**src/rtl/sram_pkg.sv**
```systemverilog
// rtl/sram_pkg.sv - Shared SRAM widths, frame size and controller state encoding
package sram_pkg;

    localparam int SRAM_ADDR_W = 18;
    localparam int SRAM_DATA_W = 16;
    localparam int FRAME_WORDS = 38400;

    typedef enum logic [2:0] {
        ST_IDLE      = 3'd0,
        ST_RD_ACCESS = 3'd1,
        ST_WR_SETUP  = 3'd2,
        ST_WR_PULSE  = 3'd3,
        ST_WR_HOLD   = 3'd4
    } sram_state_t;

    // Width needed to hold a down-counter loaded with (cycles - 1).
    function automatic int cycle_cnt_width(input int read_cycles, input int write_cycles);
        int max_cycles;
        max_cycles = (read_cycles > write_cycles) ? read_cycles : write_cycles;
        return (max_cycles > 1) ? $clog2(max_cycles) : 1;
    endfunction

endpackage

```
**src/rtl/sram_controller.sv**
```systemverilog
// rtl/sram_controller.sv - Single-word read/write sequencer for a 256Kx16 asynchronous SRAM
module sram_controller
    import sram_pkg::*;
#(
    parameter int READ_CYCLES  = 2,
    parameter int WRITE_CYCLES = 2
) (
    input  logic                   clk,
    input  logic                   reset,
    input  logic [SRAM_ADDR_W-1:0] address,
    input  logic [SRAM_DATA_W-1:0] data_write,
    input  logic                   read,
    input  logic                   write,
    output logic                   ready,
    output logic [SRAM_DATA_W-1:0] data_read,
    output logic [SRAM_ADDR_W-1:0] sram_address,
    output logic [SRAM_DATA_W-1:0] sram_data_out,
    output logic                   sram_data_oe,
    input  logic [SRAM_DATA_W-1:0] sram_data_in,
    output logic                   sram_ce_n,
    output logic                   sram_oe_n,
    output logic                   sram_we_n,
    output logic                   sram_lb_n,
    output logic                   sram_ub_n
);

    localparam int               CNT_W   = cycle_cnt_width(READ_CYCLES, WRITE_CYCLES);
    localparam logic [CNT_W-1:0] RD_LOAD = CNT_W'(READ_CYCLES - 1);
    localparam logic [CNT_W-1:0] WR_LOAD = CNT_W'(WRITE_CYCLES - 1);

    sram_state_t            r_state;
    logic [CNT_W-1:0]       r_cnt;
    logic                   r_ready;
    logic [SRAM_DATA_W-1:0] r_data_read;
    logic [SRAM_ADDR_W-1:0] r_addr;
    logic [SRAM_DATA_W-1:0] r_dout;
    logic                   r_doe;
    logic                   r_ce_n;
    logic                   r_oe_n;
    logic                   r_we_n;

    always_ff @(posedge clk) begin
        if (reset) begin
            r_state     <= ST_IDLE;
            r_cnt       <= '0;
            r_ready     <= 1'b0;
            r_data_read <= '0;
            r_addr      <= '0;
            r_dout      <= '0;
            r_doe       <= 1'b0;
            r_ce_n      <= 1'b1;
            r_oe_n      <= 1'b1;
            r_we_n      <= 1'b1;
        end else begin
            case (r_state)
                ST_IDLE: begin
                    r_ready <= 1'b1;
                    r_ce_n  <= 1'b1;
                    r_oe_n  <= 1'b1;
                    r_we_n  <= 1'b1;
                    r_doe   <= 1'b0;
                    // Write wins over a simultaneous read; the read is dropped.
                    if (r_ready && write) begin
                        r_addr  <= address;
                        r_dout  <= data_write;
                        r_ce_n  <= 1'b0;
                        r_doe   <= 1'b1;
                        r_ready <= 1'b0;
                        r_state <= ST_WR_SETUP;
                    end else if (r_ready && read) begin
                        r_addr  <= address;
                        r_ce_n  <= 1'b0;
                        r_oe_n  <= 1'b0;
                        r_ready <= 1'b0;
                        r_cnt   <= RD_LOAD;
                        r_state <= ST_RD_ACCESS;
                    end
                end
                ST_RD_ACCESS: begin
                    if (r_cnt == '0) begin
                        r_data_read <= sram_data_in;
                        r_ce_n      <= 1'b1;
                        r_oe_n      <= 1'b1;
                        r_ready     <= 1'b1;
                        r_state     <= ST_IDLE;
                    end else begin
                        r_cnt <= r_cnt - 1'b1;
                    end
                end
                ST_WR_SETUP: begin
                    r_we_n  <= 1'b0;
                    r_cnt   <= WR_LOAD;
                    r_state <= ST_WR_PULSE;
                end
                ST_WR_PULSE: begin
                    if (r_cnt == '0) begin
                        r_we_n  <= 1'b1;
                        r_state <= ST_WR_HOLD;
                    end else begin
                        r_cnt <= r_cnt - 1'b1;
                    end
                end
                ST_WR_HOLD: begin
                    // Data stays driven one clock past the WE rising edge.
                    r_doe   <= 1'b0;
                    r_ce_n  <= 1'b1;
                    r_ready <= 1'b1;
                    r_state <= ST_IDLE;
                end
                default: begin
                    r_state <= ST_IDLE;
                    r_ce_n  <= 1'b1;
                    r_oe_n  <= 1'b1;
                    r_we_n  <= 1'b1;
                    r_doe   <= 1'b0;
                    r_ready <= 1'b0;
                end
            endcase
        end
    end

    assign ready         = r_ready;
    assign data_read     = r_data_read;
    assign sram_address  = r_addr;
    assign sram_data_out = r_dout;
    assign sram_data_oe  = r_doe;
    assign sram_ce_n     = r_ce_n;
    assign sram_oe_n     = r_oe_n;
    assign sram_we_n     = r_we_n;
    assign sram_lb_n     = 1'b0;
    assign sram_ub_n     = 1'b0;

endmodule

```
**config.mk**
```make
export PLATFORM = ihp-sg13g2
export DESIGN_NAME = sram_controller
export DESIGN_NICKNAME = d
export VERILOG_FILES = /design/src/rtl/sram_pkg.sv /design/src/rtl/sram_controller.sv
export SDC_FILE = /design/constraint.sdc
export NUM_CORES = 1
export LEC_CHECK = 0
export CAP_MARGIN = 20
export CORE_ASPECT_RATIO = 2
export CORE_UTILIZATION = 35
export CTS_BUF_LIST = sg13g2_buf_4 sg13g2_buf_8 sg13g2_buf_16
export DETAILED_ROUTE_END_ITERATION = 10
export DONT_BUFFER_PORTS = 1
export PLACE_DENSITY_LB_ADDON = 0.05
export SLEW_MARGIN = 0
export SYNTH_ARGS = -nofsm -noshare
export SYNTH_HDL_FRONTEND = slang
export SYNTH_SLANG_ARGS = --single-unit
```
**constraint.sdc**
```tcl
create_clock -name clk -period 1.05 [get_ports clk]
set_input_delay 0.2625 -clock clk [delete_from_list [all_inputs] [get_ports clk]]
set_output_delay 0.2625 -clock clk [all_outputs]
set_load 0.05 [all_outputs]
```
==> impl_metrics.csv, run 1 <==
group,metric,value,unit
run_status,outcome,"finished with violations",
run_status,violations,"max-fanout violations",
clock_tree,h-tree-depth,4,
worst_setup_path,start_kind,"register",
placement,portBuffers,0,
grt,grt_max_degree,109,
layout,antenna-diode-count,0,
logic_synthesis,synthesis.area,5350,sq um
timing,slew_headroom,89.9,%
routing,wire_per_inst,24.4,um
die,ioPinCount,111,
placement,dp_cells,379,
timing,fin_crit_sh,92.7,%
timing,min_period,0.973,ns
routing,antenna_left,0,
timing,slew_viol_final,0,
routing,dr.first_iter.drc_count,60,
layout,fin_area,6980,sq um
timing,worstMarginPinSlew,0.254,ns
die,nWellTaps,0,
die,fp.dieArea,25700,sq um
worst_setup_path,endpoint_kind,"output pin",
logic_synthesis,ys_seq_area_share,54.1,%
worst_setup_path,crit_arrival,0.71,ns
power,power_density,1110,nW/um^2
worst_setup_path,cpLargestDelayFamily,"buffers and inverters",
die,fp.dieH,210,um
worst_setup_path,setup.worst_path.class,"reg -> out",
timing,clock-skew-final,0.00961,ns
placement,place_congestion,0.537,
grt,antenna_found_initial,0,
logic_synthesis,synth_top_area_share,54.1,%
die,coreArea,14800,sq um
worst_setup_path,critical_path_peak_fanout,5,
clock_tree,hold_buffers,0,
clock_tree,cts_tree,"done",
routing,drtPass1Iterations,4,
timing,timing.fmax,1.03,GHz
routing,drcViolationCount,0,
worst_setup_path,crit_chain,"buf_1",
worst_setup_path,required,0.79,ns
logic_synthesis,ys_types,29,
power,leakage,0.530,uW
job,drv_cap,0,
clock_tree,cts_buffer_depth,2,
layout,final_cells,412,
timing,hold_viol_final,0,
placement,place_area,6120,sq um
routing,num_vias,2042,
routing,via_per_inst,4.96,
worst_setup_path,slowest_stage,"buf_1",
clock_tree,cts-root-buf,"buf_8",
die,die_w,122,um
logic_synthesis,synthCells,273,
clock_tree,clkSinkCount,59,
logic_synthesis,ys.warnings.count,1,
logic_synthesis,ys_ff_latch,59,
grt,grt-ovfl-total,0,
layout,drive_gt1_share,7.52,%
die,initial_utilization,36.2,%
timing,fanout_violations,1,
worst_setup_path,slowest_delay,0.22,ns
power,ir_worst_vdd,13400,uV
grt,grt.total_usage,5.67,%
worst_setup_path,critPathBufInv,1,
routing,drt_wl_total,10000,um
layout,syn_to_final_growth,30.5,%
clock_tree,cts_buffers,17,
timing,setup_violations,0,
timing,rsz0062_at_grt,"false",
worst_hold_path,min_path_type,"in -> reg",
grt,grt_pass1_wl,15400,um
logic_synthesis,synth_top_area_cell,"dfrbpq_1",
die,rows,45,
logic_synthesis,syn_area_per_cell,19.6,sq um
clock_tree,path_clk_slew,0.03,ns
timing,setup_tns,0,ns
placement,hpwl,7580,um
logic_synthesis,synth_area_leaders,"dfrbpq_1 54%, nor2b_1 18%, mux2_1 17%",
clock_tree,clk_latency,0.30,ns
layout,finalNetCount,453,
grt,grt_pass1_vias,2291,
timing repair:
item / CTS / global route
resized for setup: 2 / 2
setup endpoints to repair: 5 / 26
setup buffers: 0 / 1
layout by cell type, fill, tap and decap left out, drive strengths merged:
master  netlist  routed
nor2b       105     105
buf          20      85
tiehi         1      59
dfrbpq       59      59
mux2         50      50
inv           3      18
a21oi         4       4
nor4          4       4
nor3          4       4
nand3         3       3
nor2          3       3
or2           2       2
o21ai         2       2
and4          2       2
tielo         1       2
nand2b        2       2
and3          2       2
or3           1       1
a22oi         1       1
a21o          1       1
a221oi        1       1
nand2         1       1
and2          1       1
per-stage QoR:
stage	hold slack [ns]	worst slack [ns]	util (%)	power, uW
floorplan	0.303	0.0288	-	4340
global placement	0.302	0.0461	41.4	4540
detailed placement	0.310	0.0123	41.4	4550
CTS	0.0554	0.0133	47.1	7810
global route	0.0501	0.0106	47.2	7980
finish	0.0343	0.0772	47.2	7710
cells in the mapped netlist:
master    instances
a22oi_1           1
or3_1             1
nand2b_1          1
nor3_1            3
buf_4             1
buf_8             3
o21ai_1           2
a21oi_1           4
nor2_1            2
and2_1            1
nand2_1           1
tielo             1
tiehi             1
and3_1            2
or2_1             2
mux2_1           50
nand3_1           3
nor4_1            4
inv_1             3
buf_1            13
nor2_2            1
dfrbpq_1         59
buf_2             3
nand2b_2          1
a21o_1            1
nor3_2            1
a221oi_1          1
and4_1            2
nor2b_1         105
cell families (layout without fill, tap and decap cells):
kind of cell / after synthesis / in the layout / synth area share, %
and+or+nand+nor: 130 / 130 / 22.8
AOI/OAI and AO/OA: 9 / 9 / 1.73
muxes: 50 / 50 / 17.0
DFF: 59 / 59 / 54.1
other: 2 / 61 / 0.272
buffers and inverters: 23 / 103 / 4.18
area by class of cell:
class                   count  area (sq um)
fillers                   874          7800
inverters                   3          16.3
flip-flops and latches     59          2890
clock inverters            15          81.6
multi-input cells         189          2220
repair buffers             68           575
clock buffers              17           749
tie cells                  61           443
sequential cells by signal (all words and copies together), names as in the netlist, 3 cells and up:
register	count
sram_data_out	16
r_state	3
data_read	16
sram_address	18
power by group:
| part | internal [uW] | switching, uW |
|---|---|---|
| combinational | 487 | 615 |
| clock | 2320 | 870 |
| sequential | 3340 | 83.9 |
| total | 6140 | 1570 |
routing by layer:
| metal | up-vias | track usage [%] | wire length [um] |
|---|---|---|---|
| Metal2 | 876 | 13.5 | 5330 |
| Metal4 | 0 | 0 | 23 |
| Metal3 | 8 | 9.49 | 4690 |
| Metal1 | 1158 | - | - |
| Metal5 | - | 0 | 0 |
final timing paths:
| kind | startpoint | end | slack (ns) | cells after the start |
|---|---|---|---|---|
| max reg2reg | ready | sram_address[7] | 0.08 | 4 |
| min | reset | sram_data_oe | 0.03 | 1 |
| min reg2reg | sram_data_oe | sram_data_oe | 0.30 | 2 |
| max | ready | ready | 0.08 | 1 |
(Power assumes the default switching activity.)
==> run 2: changes to the inputs <==
--- a/config.mk
+++ b/config.mk
@@ -5,6 +5,7 @@
 export SDC_FILE = /design/constraint.sdc
 export NUM_CORES = 1
 export LEC_CHECK = 0
+export ABC_CLOCK_PERIOD_IN_PS = 1050
 export CAP_MARGIN = 20
 export CORE_ASPECT_RATIO = 2
 export CORE_UTILIZATION = 35
==> constraint.sdc (replaced) <==
create_clock -name clk -period 1.05 [get_ports clk]
set_input_delay 0.315 -clock clk [delete_from_list [all_inputs] [get_ports clk]]
set_output_delay 0.315 -clock clk [all_outputs]
set_load 0.05 [all_outputs]
==> impl_metrics.csv, run 2 (synthesis gave the netlist of run 1 again) <==
group,metric,value,unit
run_status,outcome,"finished with violations",
run_status,violations,"max-fanout violations",
die,die_w,122,um
placement,place_congestion,0.536,
clock_tree,clkSinkCount,59,
worst_setup_path,start_kind,"register",
power,ir_worst_vdd,7700,uV
timing,fanout_violations,1,
timing,worstMarginPinSlew,0.263,ns
worst_setup_path,required,1.23,ns
routing,dr.first_iter.drc_count,59,
routing,antenna_left,0,
grt,grt.total_usage,5.79,%
layout,fin_area,6570,sq um
layout,largest_reg_flops,18,
clock_tree,cts_tree,"done",
timing,timing.fmax,1.02,GHz
layout,final_common_cell,"nor2b_1",
routing,via_per_inst,5.36,
placement,hpwl,7680,um
timing,min_period,0.984,ns
routing,drcViolationCount,0,
job,drv_cap,0,
placement,place_area,5790,sq um
worst_setup_path,endpoint_kind,"register",
grt,grt_max_degree,109,
routing,wire_per_inst,29.1,um
worst_setup_path,crit_arrival,1.16,ns
worst_hold_path,holdCritStartpoint,"reset",
grt,grt-ovfl-total,0,
die,nWellTaps,0,
worst_setup_path,critical_path_peak_fanout,5,
timing,setup_violations,0,
grt,antenna_found_initial,0,
worst_setup_path,r2r-start,"ready",
die,initial_utilization,36.2,%
timing,slew_headroom,89.5,%
clock_tree,cts_buffers,17,
layout,antenna-diode-count,0,
routing,num_vias,1883,
grt,grt_pass1_vias,2123,
timing,clock-skew-final,0.00484,ns
placement,dp_cells,329,
worst_hold_path,min_path_type,"in -> reg",
worst_setup_path,crit_path_start,"ready",
power,power_density,1160,nW/um^2
routing,drtPass1Iterations,4,
die,rows,45,
layout,mostFrequentLayoutCells,"104 x nor2b_1, 59 x tiehi, 58 x dfrbpq_1",
timing,fin_crit_sh,93.7,%
timing,slew_viol_final,0,
worst_setup_path,setup.worst_path.class,"reg -> reg",
routing,drt_wl_total,10200,um
clock_tree,path_clk_slew,0.03,ns
layout,final_cells,351,
grt,grt_pass1_wl,15400,um
clock_tree,h-tree-depth,4,
layout,finalNetCount,402,
die,ioPinCount,111,
timing,hold_viol_final,0,
clock_tree,clk_latency,0.29,ns
timing,rsz0062_at_grt,"false",
clock_tree,postCtsSetupBuffers,0,
clock_tree,cts-root-buf,"buf_8",
die,fp.dieArea,25700,sq um
clock_tree,hold_buffers,0,
power,leakage,0.557,uW
die,fp.dieH,210,um
placement,portBuffers,0,
layout,syn_to_final_growth,22.9,%
clock_tree,cts_buffer_depth,2,
layout,drive_gt1_share,8.83,%
die,coreArea,14800,sq um
-- run 2: cell count changes in the layout (fill, tap and decap cells not counted), sizes merged --
cell,delta
buf,-51
inv,-10
-- run 2: worst paths after layout --
kind | endpoint | cells past startpoint | slack (ns)
worst min-delay path | r_state[2] | 1 | 0.11
worst max register to register | sram_address[17] | 4 | 0.07
worst max-delay path | sram_address[17] | 4 | 0.07
worst min register to register | r_state[2] | 1 | 0.34
-- run 2: where the power goes --
group / switching (uW) / internal, uW
clock network: 858 / 2290
logic: 261 / 444
registers: 423 / 3340
total: 1540 / 6070
-- run 2: final cells by class --
cell class / instances / area (sq um)
tie cells: 61 / 443
clock buffers: 17 / 749
multi-input cells: 189 / 2220
fillers: 877 / 8210
repair buffers: 17 / 221
inverters: 3 / 16.3
clock inverters: 5 / 27.2
flip-flops and latches: 59 / 2890
-- run 2: metal layers --
layer / vias up / global-route usage (%) / wire length [um]
Metal5: - / 0 / 0
Metal4: 0 / 0.0346 / 170
Metal3: 31 / 9.27 / 4650
Metal2: 807 / 14.2 / 5390
Metal1: 1045 / - / -
-- run 2: worst max-delay path, cell delays in order (launching register included) --
cell and delay (ns):
dfrbpq_2 0.19, nor2b_2 0.14, and3_2 0.21, buf_1 0.14
mux2_1 0.17
-- run 2: timing repair --
action / CTS / global route
gates resized for setup: 1 / 3
setup endpoints to repair: 1 / 12
pin swaps: 0 / 0
-- run 2: per-stage QoR --
| step | setup slack (ns) | hold WS (ns) | utilization [%] | power, uW | setup TNS (ns) |
|---|---|---|---|---|---|
| 5_1_grt | 0.00196 | 0.142 | 44.5 | 7870 | 0 |
| 4_1_cts | 0.0185 | 0.109 | 44.4 | 7690 | 0 |
| 3_5_place_dp | -0.00503 | 0.342 | 39.2 | 4500 | -0.00503 |
| 6_report | 0.0664 | 0.109 | 44.5 | 7620 | 0 |
| 3_3_place_gp | -0.0183 | 0.343 | 39.2 | 4500 | -0.0183 |
| 2_1_floorplan | 0.0288 | 0.303 | - | 4340 | 0 |
==> run 3: changes to the inputs <==
--- a/config.mk
+++ b/config.mk
@@ -5,9 +5,11 @@
 export SDC_FILE = /design/constraint.sdc
 export NUM_CORES = 1
 export LEC_CHECK = 0
+export ABC_AREA = 1
 export ABC_CLOCK_PERIOD_IN_PS = 1050
 export CAP_MARGIN = 20
 export CORE_ASPECT_RATIO = 2
+export CORE_MARGIN = 24
 export CORE_UTILIZATION = 35
 export CTS_BUF_LIST = sg13g2_buf_4 sg13g2_buf_8 sg13g2_buf_16
 export DETAILED_ROUTE_END_ITERATION = 10
==> impl_metrics.csv, run 3 <==
group,metric,value,unit
run_status,outcome,"finished with violations",
run_status,violations,"max-fanout violations",
grt,grt_pass1_wl,15500,um
die,coreArea,13500,sq um
die,fp.dieH,215,um
worst_setup_path,endpoint_kind,"register",
worst_setup_path,start_kind,"register",
die,rows,43,
routing,drt_wl_total,10500,um
clock_tree,cts_buffer_depth,2,
routing,num_vias,1985,
job,drv_cap,0,
grt,grt_pass1_vias,2098,
timing,fin_ws,0.0568,ns
logic_synthesis,synth_top_area_cell,"dfrbpq_1",
placement,dp_cells,359,
grt,grt_max_degree,25,
layout,syn_to_final_growth,28.8,%
routing,dr.first_iter.drc_count,101,
worst_setup_path,required,1.21,ns
die,initial_utilization,36.1,%
clock_tree,clk_latency,0.30,ns
worst_hold_path,holdCritStartpoint,"reset",
routing,drtPass1Iterations,4,
clock_tree,cts_buffers,17,
placement,portBuffers,0,
timing,setup_violations,0,
clock_tree,hold_buffers,0,
logic_synthesis,yosysMostFrequentCell,"dfrbpq_1",
power,power_density,1610,nW/um^2
die,nWellTaps,0,
timing,rsz0062_at_grt,"true",
layout,antenna-diode-count,0,
placement,hpwl,8600,um
logic_synthesis,synthFlopType,"dfrbpq_1",
die,die_w,131,um
layout,mostFrequentLayoutCells,"59 x tiehi, 58 x dfrbpq_1, 44 x inv_1",
routing,via_per_inst,5.16,
logic_synthesis,synthesis.area,4870,sq um
layout,drive_gt1_share,15.6,%
worst_setup_path,critical_path_peak_fanout,8,
die,fp.dieArea,28200,sq um
power,leakage,0.484,uW
routing,wire_per_inst,27.3,um
layout,final_cells,385,
layout,finalNetCount,436,
worst_setup_path,setup.worst_path.class,"reg -> reg",
clock_tree,cts-root-buf,"buf_8",
routing,drcViolationCount,0,
grt,grt-ovfl-total,0,
timing,fanout_violations,1,
clock_tree,path_clk_slew,0.03,ns
timing,min_period,0.993,ns
logic_synthesis,ys_types,24,
logic_synthesis,syn_area_per_cell,17.0,sq um
timing,clock-skew-final,0.0140,ns
worst_setup_path,r2r-start,"r_state[2]",
logic_synthesis,netlist_top_cells_count,"59 x dfrbpq_1, 42 x nor2_1, 39 x inv_1",
layout,largest_reg_flops,18,
power,ir_worst_vdd,9690,uV
timing,worstMarginPinSlew,0.264,ns
worst_setup_path,crit_arrival,1.15,ns
power,p_total,10100,uW
logic_synthesis,ys_seq_area_share,59.3,%
layout,fin_area,6270,sq um
logic_synthesis,ys.warnings.count,1,
timing,hold_viol_final,0,
layout,final_common_cell,"tiehi",
logic_synthesis,synth_area_leaders,"dfrbpq_1 59%, a21oi_1 7.1%, o21ai_1 6.3%",
clock_tree,h-tree-depth,4,
placement,place_congestion,0.544,
logic_synthesis,synth_top_area_share,59.3,%
logic_synthesis,synthCells,287,
placement,place_area,5380,sq um
grt,antenna_found_initial,0,
routing,antenna_left,0,
grt,grt.total_usage,5.38,%
placement,dpl_worst_slack,-0.0397,ns
worst_hold_path,min_path_type,"in -> reg",
timing,slew_viol_final,0,
logic_synthesis,ys_ff_latch,59,
timing,fin_crit_sh,94.6,%
clock_tree,cts_tree,"done",
worst_setup_path,crit_path_start,"r_state[2]",
clock_tree,clkSinkCount,59,
die,ioPinCount,111,
timing,timing.fmax,1.01,GHz
timing,slew_headroom,89.5,%
## run 3: changes by cell type in the layout (fill, tap and decap cells not counted), sizes merged, moves of 3 or more
| cell | previous run | this run |
|---|---|---|
| a21oi | 4 | 39 |
| buf | 34 | 52 |
| inv | 8 | 46 |
| mux2 | 50 | 0 |
| nand2 | 1 | 17 |
| nand3 | 3 | 6 |
| nor2 | 3 | 44 |
| nor2b | 105 | 1 |
| nor3 | 4 | 21 |
| nor4 | 4 | 0 |
| o21ai | 2 | 34 |
## run 3: timing repair
| item | in CTS | in global routing |
|---|---|---|
| setup buffers | 0 | 4 |
| pin swaps | 0 | 2 |
| setup endpoints to repair | 9 | 42 |
| resized for setup | 2 | 16 |
| gates cloned | 0 | 0 |
## run 3: final timing paths
kind | end | slack [ns] | cells past startpoint
setup / recovery | sram_address[0] | 0.06 | 7
hold / removal | r_cnt | 0.09 | 1
setup reg to reg | sram_address[0] | 0.06 | 7
hold reg to reg | r_cnt | 0.33 | 2
## run 3: layout make-up
cell class	instances	area (sq um)
fillers	823	7220
flip-flops and latches	59	2890
multi-input cells	167	1550
clock buffers	17	749
tie cells	61	443
repair buffers	35	379
inverters	41	227
clock inverters	5	27.2
## run 3: cell families (layout without fill, tap and decap cells)
| kind of cell | count (synthesis) | in the layout | share of synthesized area (%) |
|---|---|---|---|
| AO/OA/AOI/OAI | 73 | 73 | 13.7 |
| other | 2 | 61 | 0.298 |
| flip-flops | 59 | 59 | 59.3 |
| AND/OR/NAND/NOR | 94 | 94 | 17.3 |
| buffers and inverters | 59 | 98 | 9.35 |
## run 3: critical path, stage by stage, from the launching register on
cell,delay [ns]
dfrbpq_2,0.21
nor2_2,0.11
nand2_2,0.07
a21oi_2,0.12
buf_2,0.12
buf_8,0.08
nor2_1,0.03
nor3_1,0.11
## run 3: metal layers
metal	global-route usage [%]	wire length [um]	up-vias	part of all wire (%)
Metal5	0	0	-	0
Metal4	0	100	0	0.95
Metal3	8.89	4800	10	46
Metal2	13.1	5610	859	53
Metal1	-	-	1116	-
## run 3: report_power, final
part | internal [uW] | switching [uW] | total [uW]
logic | 627 | 862 | 1490
registers | 4040 | 1410 | 5460
clock network | 2290 | 842 | 3130
## run 3: through the flow
stage               util [%]  hold WS (ns)  TNS [ns]
CTS                     45.6        0.0915         0
detailed placement      39.8         0.326    -0.284
global route            46.5        0.0853   -0.0644
floorplan                  -         0.298         0
finish                  46.5        0.0858         0
global placement        39.8         0.329   -0.0564
